This run uses the IHP SG13G2 PDK with a modified .lib file. The gates' delay, capacitance and power values were changed, so the results differ from those of the original IHP SG13G2. The other PDK files (.lef, .gds, wire RC) are unchanged.

## src/rtl/parser_pkg.sv

```systemverilog
// Shared types for the UART message path: message kinds from the classifier,
// protocol characters, and the sequencer FSM encoding.
package parser_pkg;

  typedef enum logic [2:0] {
    MSG_NONE        = 3'd0,
    RGF_WRITE       = 3'd1,
    RGF_READ        = 3'd2,
    SINGLE_PIXEL_WR = 3'd3,
    START_BURST_WR  = 3'd4,
    START_BURST_RD  = 3'd5,
    BURST_PIXEL_WR  = 3'd6
  } msg_type_e;

  localparam logic [7:0] CHAR_W  = 8'h57;
  localparam logic [7:0] CHAR_R  = 8'h52;
  localparam logic [7:0] CHAR_P  = 8'h50;
  localparam logic [7:0] CHAR_B  = 8'h42;
  localparam logic [7:0] CHAR_CR = 8'h0D;
  localparam logic [7:0] CHAR_LF = 8'h0A;

  localparam int unsigned TX_W = 96;

  typedef enum logic [2:0] {
    StIdle,
    StRgfWr,
    StRgfRd,
    StRdResp,
    StBurstWr,
    StBrdIssue,
    StBrdResp
  } seq_state_e;

endpackage

```

## src/rtl/uart_msg_sequencer_addr_gen.sv

```systemverilog
// Burst address generator: word count from image dimensions, word pointer,
// read base, and the last-word flag.
module seq_addr_gen #(
  parameter int unsigned SRAM_AW  = 14,
  parameter int unsigned IMG_BASE = 0,
  parameter int unsigned DIM_W    = 12
) (
  input  logic               clk_i,
  input  logic               rst_i,
  input  logic               load_i,
  input  logic               inc_i,
  input  logic [31:0]        height_i,
  input  logic [31:0]        width_i,
  input  logic [SRAM_AW-1:0] base_i,
  output logic               total_zero_o,
  output logic [SRAM_AW-1:0] wr_addr_o,
  output logic [SRAM_AW-1:0] rd_addr_o,
  output logic               last_o
);

  localparam int unsigned TW = 2 * DIM_W;

  logic [TW-1:0]      prod, total;
  logic [TW-1:0]      ptr_q, ptr_d, total_q, total_d;
  logic [SRAM_AW-1:0] base_q, base_d;
  logic               unused_dims;

  assign unused_dims = ^{height_i[31:DIM_W], width_i[31:DIM_W]};

  // Words needed for H*W pixels at four pixels per word, rounded up.
  assign prod         = TW'(height_i[DIM_W-1:0]) * TW'(width_i[DIM_W-1:0]);
  assign total        = (prod + TW'(3)) >> 2;
  assign total_zero_o = (total == '0);

  assign wr_addr_o = SRAM_AW'(IMG_BASE) + ptr_q[SRAM_AW-1:0];
  assign rd_addr_o = base_q + ptr_q[SRAM_AW-1:0];
  assign last_o    = (ptr_q == total_q - TW'(1));

  always_comb begin
    ptr_d   = ptr_q;
    total_d = total_q;
    base_d  = base_q;
    if (load_i) begin
      ptr_d   = '0;
      total_d = total;
      base_d  = base_i;
    end else if (inc_i) begin
      ptr_d = ptr_q + TW'(1);
    end
  end

  always_ff @(posedge clk_i) begin
    if (rst_i) begin
      ptr_q   <= '0;
      total_q <= '0;
      base_q  <= '0;
    end else begin
      ptr_q   <= ptr_d;
      total_q <= total_d;
      base_q  <= base_d;
    end
  end

endmodule

```

## src/rtl/uart_msg_sequencer.sv

```systemverilog
// Executes classified UART messages on the RGF bus, the per-channel pixel SRAMs
// and the TX response path; one request interface is active at a time.
module uart_msg_sequencer
  import parser_pkg::*;
#(
  parameter int unsigned SRAM_AW      = 14,
  parameter int unsigned RGF_MAX_ADDR = 31,
  parameter int unsigned IMG_BASE     = 0,
  parameter int unsigned DIM_W        = 12
) (
  input  logic               clk,
  input  logic               rst,
  input  logic               data_available,
  input  msg_type_e          classified_type,
  input  logic [7:0]         parsed_addr,
  input  logic [15:0]        parsed_offset_addr,
  input  logic [15:0]        parsed_data_high,
  input  logic [15:0]        parsed_data_low,
  input  logic [31:0]        parsed_height,
  input  logic [31:0]        parsed_width,
  input  logic [7:0]         pixel_r,
  input  logic [7:0]         pixel_g,
  input  logic [7:0]         pixel_b,
  input  logic [31:0]        burst_red,
  input  logic [31:0]        burst_green,
  input  logic [31:0]        burst_blue,
  output logic               seq_ready,
  output logic               burst_done,
  output logic               rgf_wr_en,
  output logic               rgf_rd_en,
  output logic [7:0]         rgf_addr,
  output logic [31:0]        rgf_wdata,
  input  logic [31:0]        rgf_rdata,
  input  logic               rgf_ack,
  output logic               sram_wr_en,
  output logic               sram_rd_en,
  output logic [SRAM_AW-1:0] sram_addr,
  output logic [3:0]         sram_wmask,
  output logic [31:0]        sram_wdata_r,
  output logic [31:0]        sram_wdata_g,
  output logic [31:0]        sram_wdata_b,
  input  logic [31:0]        sram_rdata_r,
  input  logic [31:0]        sram_rdata_g,
  input  logic [31:0]        sram_rdata_b,
  output logic               tx_valid,
  output logic [TX_W-1:0]    tx_data,
  input  logic               tx_ready,
  output logic               err_drop
);

  seq_state_e         state_q, state_d;
  logic [7:0]         addr_q, addr_d;
  logic [31:0]        wdata_q, wdata_d;
  logic [TX_W-1:0]    tx_data_q, tx_data_d;
  logic               pix_pend_q, pix_pend_d;
  logic [SRAM_AW-1:0] pix_addr_q, pix_addr_d;
  logic [1:0]         pix_lane_q, pix_lane_d;
  logic [7:0]         pix_r_q, pix_r_d, pix_g_q, pix_g_d, pix_b_q, pix_b_d;
  logic               burst_done_q, burst_done_d;
  logic               cap_q, cap_d;
  logic               gen_load, gen_inc, gen_total_zero, gen_last;
  logic [SRAM_AW-1:0] gen_wr_addr, gen_rd_addr;
  logic               rgf_in_range;

  assign rgf_in_range = ({24'b0, parsed_addr} <= RGF_MAX_ADDR);

  seq_addr_gen #(
    .SRAM_AW  (SRAM_AW),
    .IMG_BASE (IMG_BASE),
    .DIM_W    (DIM_W)
  ) u_addr_gen (
    .clk_i        (clk),
    .rst_i        (rst),
    .load_i       (gen_load),
    .inc_i        (gen_inc),
    .height_i     (parsed_height),
    .width_i      (parsed_width),
    .base_i       (parsed_offset_addr[SRAM_AW+1:2]),
    .total_zero_o (gen_total_zero),
    .wr_addr_o    (gen_wr_addr),
    .rd_addr_o    (gen_rd_addr),
    .last_o       (gen_last)
  );

  always_comb begin
    state_d      = state_q;
    addr_d       = addr_q;
    wdata_d      = wdata_q;
    tx_data_d    = tx_data_q;
    pix_pend_d   = 1'b0;
    pix_addr_d   = pix_addr_q;
    pix_lane_d   = pix_lane_q;
    pix_r_d      = pix_r_q;
    pix_g_d      = pix_g_q;
    pix_b_d      = pix_b_q;
    burst_done_d = 1'b0;
    cap_d        = 1'b0;
    gen_load     = 1'b0;
    gen_inc      = 1'b0;
    seq_ready    = 1'b0;
    burst_done   = 1'b0;
    rgf_wr_en    = 1'b0;
    rgf_rd_en    = 1'b0;
    rgf_addr     = '0;
    rgf_wdata    = '0;
    sram_wr_en   = 1'b0;
    sram_rd_en   = 1'b0;
    sram_addr    = '0;
    sram_wmask   = '0;
    sram_wdata_r = '0;
    sram_wdata_g = '0;
    sram_wdata_b = '0;
    tx_valid     = 1'b0;
    tx_data      = '0;
    err_drop     = 1'b0;

    // Reset forces every output low, including the registered ones.
    if (!rst) begin
      burst_done = burst_done_q;
      tx_data    = tx_data_q;

      // Deferred single-pixel write; the FSM is always idle in this cycle.
      if (pix_pend_q) begin
        sram_wr_en   = 1'b1;
        sram_addr    = pix_addr_q;
        sram_wmask   = 4'b1000 >> pix_lane_q;
        sram_wdata_r = {pix_r_q, 24'b0} >> {pix_lane_q, 3'b000};
        sram_wdata_g = {pix_g_q, 24'b0} >> {pix_lane_q, 3'b000};
        sram_wdata_b = {pix_b_q, 24'b0} >> {pix_lane_q, 3'b000};
      end

      case (state_q)
        StIdle: begin
          if (data_available) begin
            seq_ready = 1'b1;
            addr_d    = parsed_addr;
            wdata_d   = {parsed_data_high, parsed_data_low};
            case (classified_type)
              RGF_WRITE: begin
                if (rgf_in_range) state_d = StRgfWr;
                else err_drop = 1'b1;
              end
              RGF_READ: begin
                if (rgf_in_range) state_d = StRgfRd;
                else err_drop = 1'b1;
              end
              SINGLE_PIXEL_WR: begin
                pix_pend_d = 1'b1;
                pix_addr_d = parsed_offset_addr[SRAM_AW+1:2];
                pix_lane_d = parsed_offset_addr[1:0];
                pix_r_d    = pixel_r;
                pix_g_d    = pixel_g;
                pix_b_d    = pixel_b;
              end
              START_BURST_WR: begin
                gen_load = 1'b1;
                if (gen_total_zero) burst_done_d = 1'b1;
                else state_d = StBurstWr;
              end
              START_BURST_RD: begin
                gen_load = 1'b1;
                if (!gen_total_zero) state_d = StBrdIssue;
              end
              default: err_drop = 1'b1;
            endcase
          end
        end
        StRgfWr: begin
          rgf_wr_en = 1'b1;
          rgf_addr  = addr_q;
          rgf_wdata = wdata_q;
          if (rgf_ack) state_d = StIdle;
        end
        StRgfRd: begin
          rgf_rd_en = 1'b1;
          rgf_addr  = addr_q;
          if (rgf_ack) begin
            tx_data_d = {{(TX_W-32){1'b0}}, rgf_rdata};
            state_d   = StRdResp;
          end
        end
        StRdResp: begin
          tx_valid = 1'b1;
          if (tx_ready) state_d = StIdle;
        end
        StBurstWr: begin
          if (data_available) begin
            seq_ready = 1'b1;
            if (classified_type == BURST_PIXEL_WR) begin
              sram_wr_en   = 1'b1;
              sram_wmask   = 4'hF;
              sram_addr    = gen_wr_addr;
              sram_wdata_r = burst_red;
              sram_wdata_g = burst_green;
              sram_wdata_b = burst_blue;
              gen_inc      = 1'b1;
              if (gen_last) begin
                burst_done_d = 1'b1;
                state_d      = StIdle;
              end
            end else begin
              err_drop = 1'b1;
            end
          end
        end
        StBrdIssue: begin
          sram_rd_en = 1'b1;
          sram_addr  = gen_rd_addr;
          cap_d      = 1'b1;
          state_d    = StBrdResp;
        end
        StBrdResp: begin
          // First cycle only captures the SRAM read data; the beat is offered after.
          if (cap_q) begin
            tx_data_d = {sram_rdata_r, sram_rdata_g, sram_rdata_b};
          end else begin
            tx_valid = 1'b1;
            if (tx_ready) begin
              gen_inc = 1'b1;
              state_d = gen_last ? StIdle : StBrdIssue;
            end
          end
        end
        default: state_d = StIdle;
      endcase
    end
  end

  always_ff @(posedge clk) begin
    if (rst) begin
      state_q      <= StIdle;
      addr_q       <= '0;
      wdata_q      <= '0;
      tx_data_q    <= '0;
      pix_pend_q   <= 1'b0;
      pix_addr_q   <= '0;
      pix_lane_q   <= '0;
      pix_r_q      <= '0;
      pix_g_q      <= '0;
      pix_b_q      <= '0;
      burst_done_q <= 1'b0;
      cap_q        <= 1'b0;
    end else begin
      state_q      <= state_d;
      addr_q       <= addr_d;
      wdata_q      <= wdata_d;
      tx_data_q    <= tx_data_d;
      pix_pend_q   <= pix_pend_d;
      pix_addr_q   <= pix_addr_d;
      pix_lane_q   <= pix_lane_d;
      pix_r_q      <= pix_r_d;
      pix_g_q      <= pix_g_d;
      pix_b_q      <= pix_b_d;
      burst_done_q <= burst_done_d;
      cap_q        <= cap_d;
    end
  end

endmodule
```

## config.mk

```make
export PLATFORM = ihp-sg13g2
export DESIGN_NAME = uart_msg_sequencer
export DESIGN_NICKNAME = d
export VERILOG_FILES = /design/src/rtl/parser_pkg.sv /design/src/rtl/uart_msg_sequencer_addr_gen.sv /design/src/rtl/uart_msg_sequencer.sv
export SDC_FILE = /design/constraint.sdc
export NUM_CORES = 1
export LEC_CHECK = 0
export ABC_AREA = 1
export BUFFER_PORTS_ARGS = -buffer_cell sg13g2_buf_2
export CAP_MARGIN = 25
export CORE_UTILIZATION = 51
export CTS_BUF_LIST = sg13g2_buf_2 sg13g2_buf_4 sg13g2_buf_8
export DETAILED_ROUTE_END_ITERATION = 7
export GPL_ROUTABILITY_DRIVEN = 0
export LIB_FILES = /design/modified/sg13g2_stdcell_typ_1p20V_25C.lib
export MAX_ROUTING_LAYER = Metal4
export PLACE_DENSITY = 0.81
export SETUP_SLACK_MARGIN = 0.15
export SYNTH_ARGS = -nofsm -noshare
export SYNTH_HDL_FRONTEND = slang
export SYNTH_SLANG_ARGS = --single-unit
```

## constraint.sdc

```tcl
create_clock -name clk -period 2.4 [get_ports clk]
set_input_delay 0.48 -clock clk [delete_from_list [all_inputs] [get_ports clk]]
set_output_delay 0.48 -clock clk [all_outputs]
set_load 0.005 [all_outputs]
```

## ihp-sg13g2_excerpts/config.mk

```make
# Some lines of ihp-sg13g2/config.mk
# The design's config.mk overrides what is set with ?=.
export DONT_USE_CELLS += \
sg13g2_lgcp_1 \
sg13g2_sighold \
sg13g2_slgcp_1 \
sg13g2_dfrbp_2
export MIN_ROUTING_LAYER    ?= Metal2
export MAX_ROUTING_LAYER    ?= Metal5
```

## ihp-sg13g2_excerpts/tech.lef

```lef
# Some lines of ihp-sg13g2/lef/sg13g2_tech.lef
LAYER Metal2
  TYPE ROUTING ;
  DIRECTION VERTICAL ;
  PITCH 0.48 ;
  WIDTH 0.20 ;
END Metal2
LAYER Metal3
  TYPE ROUTING ;
  DIRECTION HORIZONTAL ;
  PITCH 0.42 ;
  WIDTH 0.20 ;
END Metal3
LAYER Metal4
  TYPE ROUTING ;
  DIRECTION VERTICAL ;
  PITCH 0.48 ;
  WIDTH 0.20 ;
END Metal4
LAYER Metal5
  TYPE ROUTING ;
  DIRECTION HORIZONTAL ;
  PITCH 0.42 ;
  WIDTH 0.20 ;
END Metal5
# Some lines of ihp-sg13g2/lef/sg13g2_stdcell.lef
SITE CoreSite
  CLASS CORE ;
  SIZE 0.48 BY 3.78 ;
END CoreSite
```

## ihp-sg13g2_excerpts/setRC.tcl

```tcl
# Some lines of ihp-sg13g2/setRC.tcl
# Resistance in kohm and capacitance in pF, per um of wire. Final timing uses extracted values instead.
set_layer_rc -layer Metal2 -resistance 2.53519E-03 -capacitance 1.69121E-04
set_layer_rc -layer Metal3 -resistance 1.54329E-03 -capacitance 1.82832E-04
set_layer_rc -layer Metal4 -resistance 6.31424E-04 -capacitance 1.66454E-04
set_layer_rc -layer Metal5 -resistance 6.84051E-04 -capacitance 8.57431E-05
set_wire_rc -signal -resistance 2.07259E-03 -capacitance 1.73072E-04
set_wire_rc -clock -resistance 2.48603E-03 -capacitance 1.44812E-04
```

## ihp-sg13g2_excerpts/modified/cells.lib

```liberty
/* modified .lib: these are not the original PDK's values */
/* Excerpt of the modified library that the flow read. It holds, for a selection of cell families,
   the type with the most instances after synthesis of run 1. It also covers part of the worst setup
   path after layout of run 1. Delay tables are given for some arcs of that path, cut to the rows
   and columns near its slews and loads. Further tables are examples, with their first few index
   points only. Other cells, attributes and tables are omitted. */
/* /design/modified/sg13g2_stdcell_typ_1p20V_25C.lib (modified) */
library (sg13g2_stdcell_typ_1p20V_25C) {
  delay_model : table_lookup;
  capacitive_load_unit (1,pf);
  leakage_power_unit : "1pW";
  time_unit : "1ns";
  voltage_unit : "1V";
  input_threshold_pct_fall : 50;
  input_threshold_pct_rise : 50;
  nom_voltage : 1.2;
  output_threshold_pct_fall : 50;
  output_threshold_pct_rise : 50;
  slew_lower_threshold_pct_fall : 20;
  slew_lower_threshold_pct_rise : 20;
  slew_upper_threshold_pct_fall : 80;
  slew_upper_threshold_pct_rise : 80;
  power_lut_template (POWER_7x7ds1) {
    variable_1 : input_transition_time;
    variable_2 : total_output_net_capacitance;
  }
  lu_table_template (TIMING_DELAY_7x7ds1) {
    variable_1 : input_net_transition;
    variable_2 : total_output_net_capacitance;
  }
  power_lut_template (passive_POWER_7x1ds1) {
    variable_1 : input_transition_time;
  }
  cell (sg13g2_a21oi_1) {
    area : 9.072;
    cell_leakage_power : 240.402;
    pin (Y) {
      direction : "output";
      function : "!((A1*A2)+B1)";
      max_capacitance : 0.3;
      internal_power () {
        related_pin : "B1";
        rise_power (POWER_7x7ds1) {
          index_1 ("0.0186, 0.0966, 0.174");
          index_2 ("0.001, 0.0234, 0.039");
          values ( \
            "0.00123468, 0.00148102, 0.0014583", \
            "0.00120195, 0.00134401, 0.00137045", \
            "0.00128673, 0.00130186, 0.00133462" \
          );
        }
      }
    }
    pin (A1) {
      direction : "input";
      capacitance : 0.00331531;
      rise_capacitance : 0.00328451;
      fall_capacitance : 0.00334611;
    }
    pin (A2) {
      direction : "input";
      capacitance : 0.00335444;
      rise_capacitance : 0.0034054;
      fall_capacitance : 0.00330348;
    }
    pin (B1) {
      direction : "input";
      capacitance : 0.00316612;
      rise_capacitance : 0.00324368;
      fall_capacitance : 0.00308857;
    }
  }
  cell (sg13g2_a21oi_2) {
    area : 14.5152;
    pin (Y) {
      direction : "output";
      function : "!((A1*A2)+B1)";
      max_capacitance : 0.6;
      timing () {
        related_pin : "A2";
        timing_sense : negative_unate;
        timing_type : combinational;
        cell_rise (TIMING_DELAY_7x7ds1) {
          index_1 ("0.0186, 0.0966");
          index_2 ("0.001, 0.0468");
          values ( \
            "0.0311072, 0.113291", \
            "0.0479146, 0.133502" \
          );
        }
      }
    }
    pin (A1) {
      direction : "input";
      capacitance : 0.00639434;
      rise_capacitance : 0.00633392;
      fall_capacitance : 0.00645476;
    }
    pin (A2) {
      direction : "input";
      capacitance : 0.00668831;
      rise_capacitance : 0.0067885;
      fall_capacitance : 0.00658812;
    }
    pin (B1) {
      direction : "input";
      capacitance : 0.00620412;
      rise_capacitance : 0.00635982;
      fall_capacitance : 0.00604842;
    }
  }
  cell (sg13g2_and2_1) {
    area : 9.072;
    cell_leakage_power : 232.561;
    pin (X) {
      direction : "output";
      function : "(A*B)";
      max_capacitance : 0.3;
    }
    pin (A) {
      direction : "input";
      capacitance : 0.00269511;
      rise_capacitance : 0.00269703;
      fall_capacitance : 0.00269318;
    }
    pin (B) {
      direction : "input";
      capacitance : 0.00268829;
      rise_capacitance : 0.00274487;
      fall_capacitance : 0.0026317;
    }
  }
  cell (sg13g2_and3_1) {
    area : 12.7008;
    pin (X) {
      direction : "output";
      function : "(A*B*C)";
      max_capacitance : 0.3;
      timing () {
        related_pin : "B";
        timing_sense : positive_unate;
        timing_type : combinational;
        cell_rise (TIMING_DELAY_7x7ds1) {
          index_1 ("0.0186, 0.0966, 0.174");
          index_2 ("0.001, 0.0234, 0.039");
          values ( \
            "0.0604539, 0.106489, 0.133393", \
            "0.0791664, 0.125641, 0.152568", \
            "0.0930592, 0.140549, 0.167537" \
          );
        }
      }
    }
    pin (A) {
      direction : "input";
      capacitance : 0.00268786;
      rise_capacitance : 0.00268032;
      fall_capacitance : 0.0026954;
    }
    pin (B) {
      direction : "input";
      capacitance : 0.00266527;
      rise_capacitance : 0.00270992;
      fall_capacitance : 0.00262063;
    }
    pin (C) {
      direction : "input";
      capacitance : 0.00267383;
      rise_capacitance : 0.00273121;
      fall_capacitance : 0.00261645;
    }
  }
  cell (sg13g2_buf_1) {
    area : 7.2576;
    cell_leakage_power : 253.729;
    pin (X) {
      direction : "output";
      function : "A";
      max_capacitance : 0.3;
    }
    pin (A) {
      direction : "input";
      capacitance : 0.00235393;
      rise_capacitance : 0.00238444;
      fall_capacitance : 0.00232341;
    }
  }
  cell (sg13g2_buf_4) {
    area : 14.5152;
    pin (X) {
      direction : "output";
      function : "A";
      max_capacitance : 1.2;
      timing () {
        related_pin : "A";
        timing_sense : positive_unate;
        timing_type : combinational;
        cell_rise (TIMING_DELAY_7x7ds1) {
          index_1 ("0.0186, 0.0966, 0.174");
          index_2 ("0.001, 0.0936");
          values ( \
            "0.0481866, 0.099601", \
            "0.0765422, 0.128761", \
            "0.0966069, 0.150507" \
          );
        }
      }
    }
    pin (A) {
      direction : "input";
      capacitance : 0.00385024;
      rise_capacitance : 0.00401357;
      fall_capacitance : 0.00368691;
    }
  }
  cell (sg13g2_dfrbpq_1) {
    area : 48.9888;
    cell_leakage_power : 939.349;
    pin (Q) {
      direction : "output";
      function : "IQ";
      max_capacitance : 0.3;
      timing () {
        related_pin : "CLK";
        timing_sense : non_unate;
        timing_type : rising_edge;
        cell_rise (TIMING_DELAY_7x7ds1) {
          index_1 ("0.0186, 0.0966, 0.174");
          index_2 ("0.001, 0.0234, 0.039");
          values ( \
            "0.109418, 0.155089, 0.18541", \
            "0.135718, 0.181791, 0.212194", \
            "0.153686, 0.199675, 0.23007" \
          );
        }
      }
    }
    pin (CLK) {
      direction : "input";
      capacitance : 0.00321283;
      rise_capacitance : 0.00344445;
      fall_capacitance : 0.00294261;
      internal_power () {
        rise_power (passive_POWER_7x1ds1) {
          index_1 ("0.0186, 0.0966");
          values ( \
            "0.00905838, 0.00874161" \
          );
        }
      }
    }
    pin (D) {
      direction : "input";
      capacitance : 0.00164676;
      rise_capacitance : 0.00163505;
      fall_capacitance : 0.00165848;
    }
    pin (RESET_B) {
      direction : "input";
      capacitance : 0.00590053;
      rise_capacitance : 0.00591204;
      fall_capacitance : 0.00589092;
    }
    ff (IQ,IQN) {
      clear : "RESET_B'";
      clocked_on : "CLK";
      next_state : "D";
    }
  }
  cell (sg13g2_inv_1) {
    area : 5.4432;
    cell_leakage_power : 101.435;
    pin (Y) {
      direction : "output";
      function : "!(A)";
      max_capacitance : 0.3;
      timing () {
        related_pin : "A";
        timing_sense : negative_unate;
        timing_type : combinational;
        cell_rise (TIMING_DELAY_7x7ds1) {
          index_1 ("0.0186, 0.0966, 0.174");
          index_2 ("0.001, 0.0234");
          values ( \
            "0.0201534, 0.083199", \
            "0.0390367, 0.124831", \
            "0.0484701, 0.157809" \
          );
        }
      }
    }
    pin (A) {
      direction : "input";
      capacitance : 0.00286745;
      rise_capacitance : 0.0029192;
      fall_capacitance : 0.00281571;
    }
  }
  cell (sg13g2_nand2_1) {
    area : 7.2576;
    cell_leakage_power : 151.929;
    pin (Y) {
      direction : "output";
      function : "!(A*B)";
      max_capacitance : 0.3;
      timing () {
        related_pin : "A";
        timing_sense : negative_unate;
        timing_type : combinational;
        cell_fall (TIMING_DELAY_7x7ds1) {
          index_1 ("0.0966, 0.174");
          index_2 ("0.001, 0.0234");
          values ( \
            "0.0460501, 0.144071", \
            "0.0572222, 0.175042" \
          );
        }
      }
    }
    pin (A) {
      direction : "input";
      capacitance : 0.00360741;
      rise_capacitance : 0.00365955;
      fall_capacitance : 0.00355528;
    }
    pin (B) {
      direction : "input";
      capacitance : 0.00372265;
      rise_capacitance : 0.00387004;
      fall_capacitance : 0.00357525;
    }
  }
  cell (sg13g2_nand2_2) {
    area : 10.8864;
    pin (Y) {
      direction : "output";
      function : "!(A*B)";
      max_capacitance : 0.6;
      timing () {
        related_pin : "A";
        timing_sense : negative_unate;
        timing_type : combinational;
        cell_fall (TIMING_DELAY_7x7ds1) {
          index_1 ("0.0186, 0.0966");
          index_2 ("0.001, 0.0468");
          values ( \
            "0.0241503, 0.111784", \
            "0.0423379, 0.1478" \
          );
        }
      }
    }
    pin (A) {
      direction : "input";
      capacitance : 0.00698952;
      rise_capacitance : 0.00710528;
      fall_capacitance : 0.00687379;
    }
    pin (B) {
      direction : "input";
      capacitance : 0.00714141;
      rise_capacitance : 0.00744039;
      fall_capacitance : 0.00684244;
    }
  }
  cell (sg13g2_nor2_1) {
    area : 7.2576;
    cell_leakage_power : 175.798;
    pin (Y) {
      direction : "output";
      function : "!(A+B)";
      max_capacitance : 0.3;
    }
    pin (A) {
      direction : "input";
      capacitance : 0.00319271;
      rise_capacitance : 0.00316279;
      fall_capacitance : 0.00322264;
    }
    pin (B) {
      direction : "input";
      capacitance : 0.00306501;
      rise_capacitance : 0.00314241;
      fall_capacitance : 0.00298761;
    }
  }
  cell (sg13g2_nor2_2) {
    area : 10.8864;
    pin (Y) {
      direction : "output";
      function : "!(A+B)";
      max_capacitance : 0.3;
      timing () {
        related_pin : "B";
        timing_sense : negative_unate;
        timing_type : combinational;
        cell_rise (TIMING_DELAY_7x7ds1) {
          index_1 ("0.0186, 0.0966, 0.174");
          index_2 ("0.001, 0.0234, 0.039");
          values ( \
            "0.027023, 0.086406, 0.126128", \
            "0.0448789, 0.115921, 0.156535", \
            "0.054067, 0.140603, 0.18481" \
          );
        }
      }
    }
    pin (A) {
      direction : "input";
      capacitance : 0.00609349;
      rise_capacitance : 0.00604548;
      fall_capacitance : 0.00614149;
    }
    pin (B) {
      direction : "input";
      capacitance : 0.00588454;
      rise_capacitance : 0.00603868;
      fall_capacitance : 0.00573039;
    }
  }
  cell (sg13g2_o21ai_1) {
    area : 9.072;
    cell_leakage_power : 188.694;
    pin (Y) {
      direction : "output";
      function : "!((A1+A2)*B1)";
      max_capacitance : 0.3;
      timing () {
        related_pin : "A1";
        timing_sense : negative_unate;
        timing_type : combinational;
        cell_rise (TIMING_DELAY_7x7ds1) {
          index_1 ("0.0186, 0.0966, 0.174");
          index_2 ("0.001, 0.0234");
          values ( \
            "0.0461206, 0.154303", \
            "0.0657903, 0.176662", \
            "0.07858, 0.195798" \
          );
        }
      }
      internal_power () {
        related_pin : "B1";
        rise_power (POWER_7x7ds1) {
          index_1 ("0.0186, 0.0966");
          index_2 ("0.001, 0.0234, 0.039");
          values ( \
            "0.00155353, 0.00202463, 0.00201764", \
            "0.00141284, 0.00180812, 0.00184387" \
          );
        }
      }
    }
    pin (A1) {
      direction : "input";
      capacitance : 0.00320297;
      rise_capacitance : 0.00329097;
      fall_capacitance : 0.00311497;
    }
    pin (A2) {
      direction : "input";
      capacitance : 0.00317357;
      rise_capacitance : 0.00335116;
      fall_capacitance : 0.00299598;
    }
    pin (B1) {
      direction : "input";
      capacitance : 0.00304915;
      rise_capacitance : 0.00313464;
      fall_capacitance : 0.00296366;
    }
  }
  cell (sg13g2_or2_1) {
    area : 9.072;
    cell_leakage_power : 137.874;
    pin (X) {
      direction : "output";
      function : "(A+B)";
      max_capacitance : 0.3;
      timing () {
        related_pin : "A";
        timing_sense : positive_unate;
        timing_type : combinational;
        cell_rise (TIMING_DELAY_7x7ds1) {
          index_1 ("0.0186, 0.0966, 0.174");
          index_2 ("0.001, 0.0234");
          values ( \
            "0.040584, 0.0880855", \
            "0.0673419, 0.11522", \
            "0.0845978, 0.133102" \
          );
        }
      }
    }
    pin (A) {
      direction : "input";
      capacitance : 0.00237;
      rise_capacitance : 0.00236093;
      fall_capacitance : 0.00237906;
    }
    pin (B) {
      direction : "input";
      capacitance : 0.00220524;
      rise_capacitance : 0.002255;
      fall_capacitance : 0.00215546;
    }
  }
  cell (sg13g2_tiehi) {
    area : 7.2576;
    cell_leakage_power : 148.069;
    pin (L_HI) {
      direction : "output";
      function : "1";
    }
  }
  cell (sg13g2_xnor2_1) {
    area : 14.5152;
    cell_leakage_power : 434.33;
    pin (Y) {
      direction : "output";
      function : "!(A^B)";
      max_capacitance : 0.3;
      timing () {
        related_pin : "B";
        timing_sense : non_unate;
        timing_type : combinational;
        cell_rise (TIMING_DELAY_7x7ds1) {
          index_1 ("0.0186, 0.0966, 0.174, 0.3294");
          index_2 ("0.001, 0.0234, 0.039");
          values ( \
            "0.0386548, 0.147772, 0.221591", \
            "0.0618601, 0.177303, 0.25136", \
            "0.0764134, 0.205408, 0.280259", \
            "0.0961106, 0.254608, 0.336369" \
          );
        }
      }
    }
    pin (A) {
      direction : "input";
      capacitance : 0.00607153;
      rise_capacitance : 0.00610738;
      fall_capacitance : 0.00603569;
    }
    pin (B) {
      direction : "input";
      capacitance : 0.00549537;
      rise_capacitance : 0.00551838;
      fall_capacitance : 0.00547237;
    }
  }
}
```

(results with the modified .lib)
After elaboration in Yosys (flattened, before gate mapping)

Index checks and enable logic that the tools add are counted.

Register bits: 242
Bits of input ports: 376
Output and inout bits: 258
Logic and storage cells: 161

Add/sub/neg operators: 4
Multiply operators: 1
Order comparisons: 1
Equality and inequality tests: 28
Shift operators: 4
Muxes and demuxes: 92
Bitwise operators: 2
Reduce and logical (&&, ||, !) cells: 14

Operator list:

| cell                                                                  | number |
|---|---|
| 32-bit 2-to-1 mux                                                     | 17 |
| 96-bit 2-to-1 mux                                                     | 3 |
| 96-bit one-hot mux with 2 select lines                                | 1 |
| 32-bit by 5-bit right shift with 32-bit output                        | 3 |
| 14-bit 2-to-1 mux                                                     | 4 |
| 3-bit 2-to-1 mux                                                      | 14 |
| 1-bit 2-to-1 mux                                                      | 38 |
| 14-bit one-hot mux with 2 select lines                                | 1 |
| 24-bit by 1-bit adder with 24-bit output, second input constant       | 1 |
| 24-bit by 2-bit adder with 24-bit output, second input constant       | 1 |
| 24-bit equality test                                                  | 1 |
| 24-bit zero test                                                      | 1 |
| 12-bit by 12-bit multiplier with 24-bit output                        | 1 |
| 22-bit by 1-bit subtractor with 23-bit output, second input constant  | 1 |
| 3-bit one-hot mux with 7 select lines                                 | 1 |
| 4-bit 2-to-1 mux                                                      | 5 |
| 2-bit != test, second input constant                                  | 10 |
| 3-bit equality test, second input constant                            | 6 |
| 8-bit 2-to-1 mux                                                      | 2 |
| 14-bit adder                                                          | 1 |
| 14-bit AND reduction                                                  | 1 |
| 3-bit by 2-bit equality test with 1-bit output, second input constant | 4 |
| 3-bit != test, second input constant                                  | 4 |
| 3-bit one-hot mux with 4 select lines                                 | 1 |
| 12 further kinds                                                      | 24 |

Logic depth before layout (Yosys ltp)

Gate-level depths: netlist of run 1.

Word-level depth: 7
Gate-level depth with buffers: 38
Depth with buffers taken out: 35

Cells and area by module

A second synthesis of run 1 with hierarchy kept.

Cells, all modules: 2986
Area total of the unflattened synthesis: 37952.6 um^2

By module, submodules not included:

| module             | times used | cells each | area an instance (um^2) |
|---|---|---|---|
| uart_msg_sequencer | 1          | 1390       | 20573.0 |
| seq_addr_gen       | 1          | 1596       | 17379.6 |

Worst setup path before layout of run 1

No wires, ideal clock.

Kind: input to register
From: input parsed_height[2]
To: register state_q[0]
Setup time: 0.079 ns
Data arrival time: 2.486 ns
Required time: 2.321 ns
Setup slack: -0.166 ns
Cell stages on the path: 29
Buffers on the path: 2
Path through: buf_8 buf_16 nand2_2 xnor2_1 a21o_1 nand2_2 xor2_1 xor2_1 inv_4 o21ai_1 a21oi_2 o21ai_1 nor3_2 nor2_2 nand3_1 a21oi_2 a21oi_2 o21ai_1 nand2_2 a21oi_2 nand2_2 a21oi_2 a21oi_2 o21ai_1 xnor2_1 and3_2 a21oi_2 a21oi_1 and2_1

Cells in the longest elaborated chain, start to end: 5
Elaborated cells between the ends (all ways): 6

RTL lines:

| item                                             | RTL line                          | RTL |
|---|---|---|
| start: declaration                               | uart_msg_sequencer.sv:19          | `input logic [31:0] parsed_height,` |
| 12-bit by 12-bit multiplier with 24-bit output * | uart_msg_sequencer_addr_gen.sv:31 | `assign prod = TW'(height_i[DIM_W-1:0]) * TW'(width_i[DIM_W-1:0]);` |
| 24-bit by 2-bit adder with 24-bit output *       | uart_msg_sequencer_addr_gen.sv:32 | `assign total = (prod + TW'(3)) >> 2;` |
| 24-bit zero test *                               | uart_msg_sequencer_addr_gen.sv:33 | `assign total_zero_o = (total == '0);` |
| 3-bit != test (no line)                          | -                                 |  |
| 14-bit AND reduction (no line) *                 | -                                 |  |
| end signal: assignment                           | uart_msg_sequencer.sv:231         | `state_q <= StIdle;` |
| end signal: assignment                           | uart_msg_sequencer.sv:244         | `state_q <= state_d;` |
| end: declaration                                 | uart_msg_sequencer.sv:51          | `seq_state_e state_q, state_d;` |

Mark *: on every way between the ends. The rest lies on a longest branch, timed or not.
A chain may end at the register's enable or synchronous reset.

Final worst setup path of run 1

From: input parsed_width[11]
To: register burst_done_q

Cells in the longest elaborated chain, start to end: 7

RTL lines:

| item                                           | RTL line                          | RTL |
|---|---|---|
| start: declaration                             | uart_msg_sequencer.sv:20          | `input logic [31:0] parsed_width,` |
| 12-bit by 12-bit multiplier with 24-bit output | uart_msg_sequencer_addr_gen.sv:31 |  |
| 24-bit by 2-bit adder with 24-bit output       | uart_msg_sequencer_addr_gen.sv:32 |  |
| 24-bit zero test                               | uart_msg_sequencer_addr_gen.sv:33 |  |
| 1-bit 2-to-1 mux                               | uart_msg_sequencer.sv:157         | `if (gen_total_zero) burst_done_d = 1'b1;` |
| 1-bit 2-to-1 mux                               | uart_msg_sequencer.sv:138         | `case (classified_type)` |
| 1-bit 2-to-1 mux                               | uart_msg_sequencer.sv:134         | `if (data_available) begin` |
| 1-bit one-hot mux with 2 select lines          | uart_msg_sequencer.sv:132         | `case (state_q)` |
| end signal: assignment                         | uart_msg_sequencer.sv:254         | `burst_done_q <= burst_done_d;` |
| end: declaration                               | uart_msg_sequencer.sv:59          | `logic burst_done_q, burst_done_d;` |

Every way passes these cells.

Cells and area after synthesis of run 1, for the excerpt's cell types

Cells by type:

| cell             | number | area of all instances (um^2) |
|---|---|---|
| a21oi_1          | 481    | 4363.6 |
| nand2_1          | 415    | 3011.9 |
| o21ai_1          | 359    | 3256.8 |
| inv_1            | 355    | 1932.3 |
| dfrbpq_1         | 242    | 11855.3 |
| nor2_1           | 238    | 1727.3 |
| xnor2_1          | 166    | 2409.5 |
| buf_1            | 156    | 1132.2 |
| and2_1           | 125    | 1134.0 |
| nor2_2           | 36     | 391.9 |
| nand2_2          | 33     | 359.3 |
| a21oi_2          | 29     | 420.9 |
| buf_4            | 14     | 203.2 |
| and3_1           | 5      | 63.5 |
| or2_1            | 5      | 45.4 |
| tiehi            | 1      | 7.3 |
| other types (21) | 445    | 4734.4 |
| all cells        | 3105   | 37048.8 |

Slew, load and delay along the final worst setup path of run 1

Loads are pin plus wire capacitance. Wire resistance can move a delay away from a plain table lookup.

Kind: input to register
Arrival at the input port: 0.4800 ns

Arc by arc:

| cell          | pins  | edge in and out | input wire delay (ns) | slew at the input (ns) | fanout | load (pF) | cell delay (ns) | arrival at the output (ns) |
|---|---|---|---|---|---|---|---|---|
| buf_4         | A->X  | rise->rise      | 0.0001                | 0.0002                 | 5      | 0.0439    | 0.0649          | 0.5449 |
| buf_2         | A->X  | rise->rise      | 0.0009                | 0.0393                 | 3      | 0.0268    | 0.0716          | 0.6174 |
| nand2_2       | B->Y  | rise->fall      | 0.0002                | 0.0438                 | 2      | 0.0146    | 0.0627          | 0.6803 |
| xnor2_1       | B->Y  | fall->rise      | 0.0003                | 0.0480                 | 2      | 0.0151    | 0.1172          | 0.7978 |
| xnor2_1       | A->Y  | rise->rise      | 0.0003                | 0.1233                 | 2      | 0.0122    | 0.1295          | 0.9276 |
| xnor2_1       | A->Y  | rise->rise      | 0.0002                | 0.1080                 | 2      | 0.0117    | 0.1233          | 1.0511 |
| xor2_1        | B->X  | rise->rise      | 0.0002                | 0.1036                 | 2      | 0.0140    | 0.1507          | 1.2020 |
| xnor2_1       | A->Y  | rise->rise      | 0.0002                | 0.1155                 | 2      | 0.0131    | 0.1323          | 1.3345 |
| buf_1         | A->X  | rise->rise      | 0.0001                | 0.1132                 | 1      | 0.0082    | 0.0740          | 1.4086 |
| xor2_1        | B->X  | rise->rise      | 0.0001                | 0.0305                 | 2      | 0.0154    | 0.1330          | 1.5418 |
| xnor2_1       | B->Y  | rise->rise      | 0.0002                | 0.1246                 | 2      | 0.0119    | 0.1258          | 1.6678 |
| xor2_1        | B->X  | rise->rise      | 0.0002                | 0.1107                 | 2      | 0.0108    | 0.1369          | 1.8050 |
| (+4 left out) | -     | -               | -                     | -                      | -      | -         | -               | - |
| nor2_2        | B->Y  | fall->rise      | 0.0001                | 0.0220                 | 2      | 0.0166    | 0.0693          | 2.1077 |
| nand2_2       | B->Y  | rise->fall      | 0.0001                | 0.0736                 | 1      | 0.0127    | 0.0679          | 2.1757 |
| a21oi_2       | A2->Y | fall->rise      | 0.0002                | 0.0572                 | 2      | 0.0148    | 0.0646          | 2.2405 |
| xnor2_1       | A->Y  | rise->rise      | 0.0001                | 0.0522                 | 2      | 0.0114    | 0.1051          | 2.3457 |
| nand2_1       | A->Y  | rise->fall      | 0.0002                | 0.0986                 | 1      | 0.0094    | 0.0831          | 2.4290 |
| a21oi_2       | B1->Y | fall->rise      | 0.0001                | 0.0651                 | 1      | 0.0094    | 0.0498          | 2.4788 |
| and2_1        | B->X  | rise->rise      | 0.0002                | 0.0423                 | 1      | 0.0045    | 0.0556          | 2.5346 |
| and3_1        | B->X  | rise->rise      | 0.0000                | 0.0201                 | 2      | 0.0092    | 0.0777          | 2.6123 |
| and3_2        | B->X  | rise->rise      | 0.0001                | 0.0334                 | 2      | 0.0155    | 0.0947          | 2.7071 |
| buf_2         | A->X  | rise->rise      | 0.0003                | 0.0344                 | 1      | 0.0093    | 0.0519          | 2.7593 |
| nand2_2       | A->Y  | rise->fall      | 0.0001                | 0.0208                 | 1      | 0.0115    | 0.0448          | 2.8042 |
| a21oi_2       | A1->Y | fall->rise      | 0.0002                | 0.0567                 | 1      | 0.0044    | 0.0397          | 2.8440 |

Data arrival time: 2.8441 ns
Required time: 2.5086 ns
Setup slack: -0.3354 ns

(results with the modified .lib)
==> out/qor.csv, run 1 <==
stage;metric;value;unit
outcome;status;finished, violations left;
outcome;failing checks;setup timing;
sta;RSZ-0062 raised after global routing;true;
die;Ports;634;
power;Combinational Power Share;46.6;%
routing;DR WL Metal4;8870;microns
setup_path;worst path arrival time;2.84;ns
synth;Yosys cell types;37;
power;power share of the clock group;13.9;%
sta;clk_skew;0.00891;ns
routing;Initial DRT Pass Iterations;5;
final_layout;area delta synth->final;40.0;%
clock_network;Num CTS Buffers;40;
place;Post-DP Area;48300;sq um
sta;max-fanout violation count;0;
clock_network;hold buffers post-CTS;0;
power;PD cells;252;nW/um^2
final_layout;commonest non-fill, non-tap cell in the layout;buf_1;
setup_path;critical path type;in -> reg;
setup_path;Critical Path Sink Type;flip-flop;
place;Final HPWL DP;85300;microns
die;die area;92700;sq um
final_layout;fin area;51900;sq um
clock_network;clock root cell;buf_8;
final_layout;fin util;72.9;%
sta;post-layout worst setup margin;-0.335;ns
die;Starting Density;52.1;%
synth;Synth area leaders;dfrbpq_1 32%, a21oi_1 12%, o21ai_1 8.8%;
sta;final setup violation count;11;
run;Max-cap violations;0;
sta;worst slew margin relative to its limit;87.2;%
place;PortBufs;593;
grt;total gr overflow;0;
power;Leak;3.50;uW
sta;Max Freq;366;MHz
routing;post-DR wirelength/cell;22.5;microns
synth;Mapped Area;37100;sq um
die;Tapcells;0;
grt;number of global-route vias before repair;24000;
die;Die Y;305;microns
synth;FF+latch count, synth;242;
clock_network;CTS Sinks;242;
synth;Post-Synthesis Cells;3105;
die;core area;71100;sq um
synth;yosys warns;1;
clock_network;insertion delay to the later sink of the worst-skew pair;0.19;ns
final_layout;NumNets Final;5142;
grt;GRT Total Usage;19.4;%
grt;pin count of the biggest net entering global routing;9;
routing;DRC;0;
routing;Iter 0 DRT Violations;1705;
sta;Fin. Hold Viols;0;
routing;Vias;25700;
final_layout;most frequent cells in the layout;888 x buf_1, 649 x buf_2, 427 x a21oi_1, 384 x nand2_1, 359 x o21ai_1;
setup_path;Worst Path Required;2.51;ns
setup_path;CP Launch Type;input pin;
grt;first-pass GRT wire length;157000;microns
final_layout;share of cells above drive strength 1;21.3;%
power;cell-internal power;7650;uW
routing;Detailed Route WL;107000;microns
synth;Synth top area share;32.0;%
die;Rows;70;
power;switching power total;5400;uW
sta;Worst Max-Slew Pin Slew;0.320;ns
final_layout;# diodes;0;
power;Sw Share;41.4;%
grt;initial antenna violation count;0;
synth;Avg Cell Area, Syn;11.9;sq um
sta;Slew Viols, Final;0;
synth;Yosys top cell by area;dfrbpq_1;
routing;Metal2 wire length;54800;microns
power;Sequential Power Share;39.5;%
clock_network;CTS Buffer Depth;3;
sta;min cycle time layout;2.74;ns
routing;DR vias/cell;5.39;
die;die width;305;microns
power;Max IR drop VDD;10500;uV
routing;WL Metal3;43600;microns
clock_network;CTS tree;done;
sta;Final Cycle Share;114;%
clock_network;H-tree Lvls;3;
setup_path;CP max FO;5;
synth;sequential area share after synthesis;32.0;%
worst_hold_path;worst min path class;reg -> reg;
routing;antenna viol nets, final;0;
clock_network;CTS clk-pin slew, worst paths;0.02;ns
-- layer usage --
layer,vias up,track usage [%],part of all wire (%)
Metal5,-,-,0
Metal3,1087,20.8,41
Metal1,13300,-,-
Metal2,11400,35.5,51
Metal4,0,1.38,8.3
-- kinds of logic after synthesis --
family                    after synthesis  share of synthesized area (%)
and+or+nand+nor                      1149                           25.5
xor gates and xnor gates              222                           8.70
other                                   1                         0.0196
buffers and inverters                 581                           10.8
AOI/OAI and AO/OA                     910                           23.0
DFF                                   242                           32.0
-- final timing paths --
| check | endpoint | depth (start not counted) | startpoint | slack, ns |
|---|---|---|---|---|
| setup / recovery | burst_done_q | 28 | parsed_width[11] | -0.34 |
| hold / removal | u_addr_gen.total_q[2] | 2 | u_addr_gen.total_q[2] | 0.20 |
| setup reg to reg | state_q[0] | 27 | u_addr_gen.total_q[0] | -0.05 |
| hold reg to reg | u_addr_gen.total_q[2] | 2 | u_addr_gen.total_q[2] | 0.20 |
-- layout make-up --
cell class,count,area [sq um]
Sequential cell,242,11900
Timing Repair Buffer,1572,13200
Fill cell,3521,19300
Multi-Input combinational cell,2281,21800
Clock buffer,41,967
Inverter,387,2230
Tie cell,242,1760
Clock inverter,2,21.8
-- what timing repair did --
action | CTS | global route
pin swaps | 95 | 83
setup buffers | 141 | 68
setup endpoints to repair | 22 | 30
gates cloned | 0 | 0
gates resized for setup | 135 | 77
-- per-stage QoR --
step | TNS (ns) | power (uW) | setup slack [ns] | hold slack (ns) | instances
3_3_place_gp | -1.92 | 10100 | -0.316 | 0.196 | 4515
2_1_floorplan | -0.580 | 8650 | -0.160 | 0.188 | 3346
5_1_grt | -4.39 | 14000 | -0.480 | 0.212 | 4767
6_report | -2.81 | 13100 | -0.335 | 0.202 | 4767
3_5_place_dp | -2.80 | 10300 | -0.404 | 0.197 | 4515
4_1_cts | -0.698 | 12600 | -0.113 | 0.203 | 4699
-- synth_stat cells (all sizes together) --
library cell,instances
nand2b,16
nor4,4
nand3,87
nor2,274
a21o,8
a21oi,510
a22oi,32
nand3b,2
and4,1
nand2,448
a221oi,1
and3,6
and2,125
dfrbpq,242
tiehi,1
or2,5
nand4,7
xnor2,166
buf,194
xor2,56
o21ai,359
nor3,64
nor2b,110
inv,387
-- power groups by stage --
stage                     Clock, uW  Sequential, uW  Combinational, uW
final                          1810            5160               6090
after global routing           1980            5190               6800
after CTS                      1830            5160               5580
after detailed placement          0            5190               5100
after global placement            0            5180               4900
after floorplan                   0            5120               3530
-- registers in the layout (all words and copies together), names as in the netlist, 14 cells and up --
signal	count
u_addr_gen.total_q	22
tx_data_q	96
wdata_q	32
pix_addr_q	14
u_addr_gen.ptr_q	24
u_addr_gen.base_q	14
-- critical path, cell delays in order --
cell	delay, ns
buf_4	0.06
buf_2	0.07
nand2_2	0.06
xnor2_1	0.12
xnor2_1	0.13
xnor2_1	0.12
xor2_1	0.15
xnor2_1	0.13
buf_1	0.07
xor2_1	0.13
xnor2_1	0.13
xor2_1	0.14
xnor2_1	0.11
buf_1	0.06
nand2_2	0.03
inv_2	0.03
nor2_2	0.07
nand2_2	0.07
a21oi_2	0.06
xnor2_1	0.11
nand2_1	0.08
a21oi_2	0.05
and2_1	0.06
and3_1	0.08
and3_2	0.09
buf_2	0.05
nand2_2	0.04
a21oi_2	0.04
Note: power is estimated with default switching activity, not from simulation.
==> inputs of run 2 (changes only) <==
Settings changed: BUFFER_PORTS_ARGS -buffer_cell sg13g2_buf_2 to -buffer_cell sg13g2_buf_1, CORE_UTILIZATION 51 to 55, PLACE_DENSITY 0.81 to 0.83.
Clock period 2.4 ns to 3.4 ns, I/O delays scaled along.
(results with the modified .lib)
==> run 2 against run 1 <==
  * The run now ends clean
  * Critical path depth increased by 3
  * Sequential share of layout area rose by 4.2 points
  * Register-to-register slack improved by 0.97 ns
  * Clock skew fell by 0.0025 ns
  * Worst hold slack hardly changed
  * First-iteration DRC count down 27%
  * Routed wire length shrank 15%
  * Flip-flop and latch count did not move
  * Core utilization shrank 7.1 points
  * Die area decreased by 6.5%
  * Critical endpoint is now state_q[1]
==> out/qor.csv, run 2 (same netlist as run 1, synthesis figures left out) <==
stage;metric;value;unit
outcome;status;finished, final reports clean;
sta;RSZ-0062 raised after global routing;false;
sta;worst slew margin relative to its limit;87.7;%
final_layout;number of fill cells in the layout;3744;
setup_path;Worst Path Required;3.50;ns
place;dpl cells;3948;
routing;post-DR wirelength/cell;22.9;microns
clock_network;Num CTS Buffers;40;
sta;clk_skew;0.00645;ns
routing;DRC;0;
sta;minimum hold slack;0.203;ns
sta;Worst Max-Slew Pin Slew;0.309;ns
sta;Max Freq;331;MHz
final_layout;Largest regs;tx_data_q x96, wdata_q x32, u_addr_gen.ptr_q x24;
die;core area;66600;sq um
worst_hold_path;worst min path class;reg -> reg;
die;Rows;68;
clock_network;CTS Buffer Depth;3;
clock_network;hold buffers post-CTS;0;
run;Max-cap violations;0;
setup_path;critical path type;in -> reg;
die;die width;295;microns
setup_path;crit-path max cell delay;0.15;ns
final_layout;max FFs per register;96;
routing;DR vias/cell;5.58;
sta;max-fanout violation count;0;
setup_path;Critical Path Slowest Stage Cell;xnor2_1;
die;Tapcells;0;
final_layout;area delta synth->final;18.3;%
routing;Initial DRT Pass Iterations;5;
final_layout;share of cells above drive strength 1;4.68;%
sta;Final Cycle Share;88.9;%
clock_network;H-tree Lvls;3;
die;Die Y;295;microns
grt;pin count of the biggest net entering global routing;9;
grt;GRT Total Usage;17.9;%
routing;Iter 0 DRT Violations;1238;
final_layout;NumNets Final;4371;
grt;initial antenna violation count;0;
final_layout;commonest non-fill, non-tap cell in the layout;buf_1;
final_layout;Reg area;11900;sq um
final_layout;# diodes;0;
clock_network;clock root cell;buf_8;
final_layout;post-route insts no fill;3996;
clock_network;CTS clk-pin slew, worst paths;0.02;ns
routing;Detailed Route WL;91400;microns
die;Ports;634;
power;Leak;3.72;uW
final_layout;fin util;65.8;%
clock_network;CTS tree;done;
final_layout;multi-input logic area;21200;sq um
sta;Fin. Hold Viols;0;
sta;final setup TNS;0;ns
die;die area;86800;sq um
setup_path;CP max FO;7;
sta;Slew Viols, Final;0;
grt;number of global-route vias before repair;21400;
place;Final HPWL DP;78100;microns
power;PD cells;183;nW/um^2
routing;Vias;22300;
setup_path;CP dominant cell by count;a21oi_1;
sta;min cycle time layout;3.02;ns
place;PortBufs;593;
routing;antenna viol nets, final;0;
clock_network;insertion delay to the later sink of the worst-skew pair;0.18;ns
die;Starting Density;55.6;%
setup_path;Critical Path Sink Type;flip-flop;
grt;total gr overflow;0;
sta;final setup violation count;0;
power;Max IR drop VDD;7750;uV
grt;first-pass GRT wire length;137000;microns
final_layout;Top reg by flops;tx_data_q;
clock_network;CTS Sinks;242;
setup_path;CP Launch Type;input pin;
final_layout;most frequent cells in the layout;794 x buf_1, 481 x a21oi_1, 415 x nand2_1, 359 x o21ai_1, 356 x inv_1;
setup_path;worst path arrival time;3.12;ns
[run 2: cell types whose count changed in the layout (fill, tap and decap cells not counted), moves of 15 or more]
cell	change
buf_1	-94
buf_2	-644
buf_8	-19
nand2_2	-31
inv_2	-15
nand2_1	+31
nor2_2	-40
inv_1	+18
a21oi_1	+54
a21oi_2	-54
nor2_1	+40
[run 2: area by class of cell]
class	instances	area share, %
repair buffers	801	13.4
clock inverters	2	0.0538
multi-input cells	2281	48.3
flip-flops and latches	242	27.0
inverters	387	4.99
tie cells	242	4.01
clock buffers	41	2.21
[run 2: final timing paths]
check / to / start / cells after the start / slack, ns
worst max-delay path: state_q[1] / parsed_height[5] / 31 / 0.38
worst min-delay path: pix_r_q[2] / pix_r_q[2] / 2 / 0.20
worst max register to register: state_q[1] / u_addr_gen.total_q[0] / 27 / 0.92
worst min register to register: pix_r_q[2] / pix_r_q[2] / 2 / 0.20
[run 2: metal layers]
layer | up-vias | track usage (%) | wire length (microns)
Metal5 | - | - | 0
Metal4 | 0 | 0.552 | 4840
Metal3 | 652 | 20.4 | 40100
Metal1 | 11700 | - | -
Metal2 | 9919 | 32.2 | 46500
[run 2: timing repair]
action,4_1_cts,5_1_grt
setup endpoints to repair,0,4
setup buffers,0,5
gates resized for setup,0,0
[run 2: power breakdown]
part           total (uW)  switching (uW)  internal, uW
registers            3640             119          3520
logic                3120            2260           859
clock network        1270             779           488
[run 2: worst max-delay path: cells and delay by family]
kind            cells  cell delay, ns
simple gates       11            0.90
compound gates     14            0.93
xor+xnor            2            0.30
buf+inv             4            0.34
[run 2: per-stage QoR]
| step | power [uW] | instance area (sq um) | worst slack, ns |
|---|---|---|---|
| after floorplan | 6100 | 38800 | 0.634 |
| after global placement | 6640 | 42800 | 0.247 |
| final | 8040 | 43800 | 0.378 |
| after global routing | 8620 | 43800 | 0.150 |
| after detailed placement | 6740 | 42800 | 0.197 |
| after CTS | 8030 | 43800 | 0.402 |
==> inputs of run 3 (changes only) <==
Settings changed: REMOVE_ABC_BUFFERS from default to 1.
(results with the modified .lib)
==> run 3 against run 2 <==
  * Combinational power barely moved
  * Routed wire length rose by 1.0%
  * Critical path type unchanged
  * Via count rose by 1.3%
  * Core utilization barely moved
  * Setup slack improved by 0.0038 ns
  * Sequential share of layout area barely moved
  * Fmax rose by 0.13%
  * Die area did not move
  * Clock power barely moved
  * Critical path depth fell by 1
  * Clock-buffer cell count did not move
  * Flip-flop and latch count did not move
==> out/qor.csv, run 3 (same netlist as run 1, synthesis figures left out) <==
stage;metric;value;unit
setup_path;critical path type;in -> reg;
final_layout;area delta synth->final;18.4;%
routing;DRC;0;
final_layout;fin area;43900;sq um
sta;RSZ-0062 raised after global routing;false;
clock_network;clock root cell;buf_8;
clock_network;Num CTS Buffers;40;
sta;post-layout worst setup margin;0.382;ns
final_layout;NumNets Final;4378;
die;Die Y;295;microns
sta;Worst Max-Slew Pin Slew;0.384;ns
grt;GRT Total Usage;18.0;%
die;Starting Density;55.6;%
setup_path;Worst Path Required;3.50;ns
die;Rows;68;
clock_network;CTS tree;done;
worst_hold_path;worst min path class;reg -> reg;
setup_path;Critical Path Slowest Stage Cell;xor2_1;
power;PD cells;184;nW/um^2
setup_path;CP max FO;6;
sta;Final Cycle Share;88.8;%
clock_network;insertion delay to the later sink of the worst-skew pair;0.18;ns
final_layout;# diodes;0;
grt;first-pass GRT wire length;138000;microns
setup_path;crit-path max cell delay;0.15;ns
final_layout;Largest regs;tx_data_q x96, wdata_q x32, u_addr_gen.ptr_q x24;
routing;post-DR wirelength/cell;23.1;microns
sta;clk_skew;0.00638;ns
place;Worst Setup Slack post-DPL;0.168;ns
grt;initial antenna violation count;0;
sta;Fin. Hold Viols;0;
place;Final HPWL DP;78900;microns
setup_path;Critical Path Sink Type;flip-flop;
sta;Slew Viols, Final;0;
place;PortBufs;593;
routing;DR vias/cell;5.64;
sta;final setup TNS;0;ns
die;Ports;634;
final_layout;post-route insts no fill;4003;
final_layout;share of cells above drive strength 1;4.77;%
setup_path;worst path arrival time;3.12;ns
power;Leak;3.71;uW
setup_path;CP dominant cell by count;xnor2_1;
clock_network;H-tree Lvls;3;
routing;DR WL Metal4;5460;microns
grt;number of global-route vias before repair;21800;
final_layout;max FFs per register;96;
die;core area;66600;sq um
final_layout;number of fill cells in the layout;3717;
sta;Max Freq;331;MHz
place;dpl cells;3946;
sta;worst slew margin relative to its limit;84.7;%
routing;Iter 0 DRT Violations;1280;
routing;Vias;22600;
run;Max-cap violations;0;
sta;final setup violation count;0;
clock_network;CTS clk-pin slew, worst paths;0.02;ns
die;Tapcells;0;
outcome;status;finished, final reports clean;
sta;min cycle time layout;3.02;ns
routing;WL Metal3;40300;microns
sta;max-fanout violation count;0;
routing;Metal2 wire length;46600;microns
routing;antenna viol nets, final;0;
clock_network;CTS Buffer Depth;3;
setup_path;CP Launch Type;input pin;
sta;minimum hold slack;0.201;ns
die;die area;86800;sq um
die;die width;295;microns
clock_network;CTS Sinks;242;
routing;Detailed Route WL;92300;microns
grt;pin count of the biggest net entering global routing;9;
final_layout;commonest non-fill, non-tap cell in the layout;buf_1;
grt;total gr overflow;0;
final_layout;Top reg by flops;tx_data_q;
routing;Initial DRT Pass Iterations;5;
place;Post-DP Area;42800;sq um
final_layout;most frequent cells in the layout;799 x buf_1, 481 x a21oi_1, 414 x nand2_1, 359 x o21ai_1, 355 x inv_1;
power;Max IR drop VDD;4930;uV
[run 3: cell count changes in the layout (fill, tap and decap cells not counted), moves of 2 or more]
cell | previous run | this run
buf_8 | 43 | 41
buf_1 | 794 | 799
buf_2 | 5 | 9
inv_4 | 3 | 5
[run 3: critical path, delay by kind of cell]
kind            cells  cell delay [ns]
simple gates       10             0.71
xor+xnor            7             0.85
compound gates      8             0.48
buf+inv             5             0.38
[run 3: where the power goes]
group          switching, uW  internal (uW)
Combinational           2290            865
Clock                    779            488
Sequential               114           3520
Total                   3180           4880
[run 3: worst paths after layout]
check / start / end / slack [ns] / cells after the start
worst min register to register: pix_b_q[7] / pix_b_q[7] / 0.20 / 2
worst min-delay path: pix_b_q[7] / pix_b_q[7] / 0.20 / 2
worst max register to register: u_addr_gen.total_q[0] / state_q[0] / 0.98 / 27
worst max-delay path: parsed_height[3] / state_q[0] / 0.38 / 30
[run 3: final cells by class]
cell class / count / area, sq um / share of cell area [%]
clock inverters: 2 / 21.8 / 0.0496
multi-input cells: 2281 / 21200 / 48.3
inverters: 387 / 2190 / 4.98
tie cells: 242 / 1760 / 4.00
flip-flops and latches: 242 / 11900 / 27.0
clock buffers: 41 / 967 / 2.20
repair buffers: 808 / 5880 / 13.4
[run 3: what timing repair did]
item                       4_1_cts  5_1_grt
gates resized for setup          0        1
setup buffers                    0       14
setup endpoints to repair        0        4
hold buffers                     0        0
[run 3: routing by layer]
layer	GRT usage, %	share of wire (%)
Metal4	0.956	5.9
Metal5	-	0
Metal2	32.1	50
Metal3	20.3	44
[run 3: stage by stage]
step	power [uW]	util [%]
5_1_grt	8620	65.8
4_1_cts	8030	65.7
3_5_place_dp	6750	64.2
6_report	8060	65.8
3_3_place_gp	6650	64.2
2_1_floorplan	6050	-
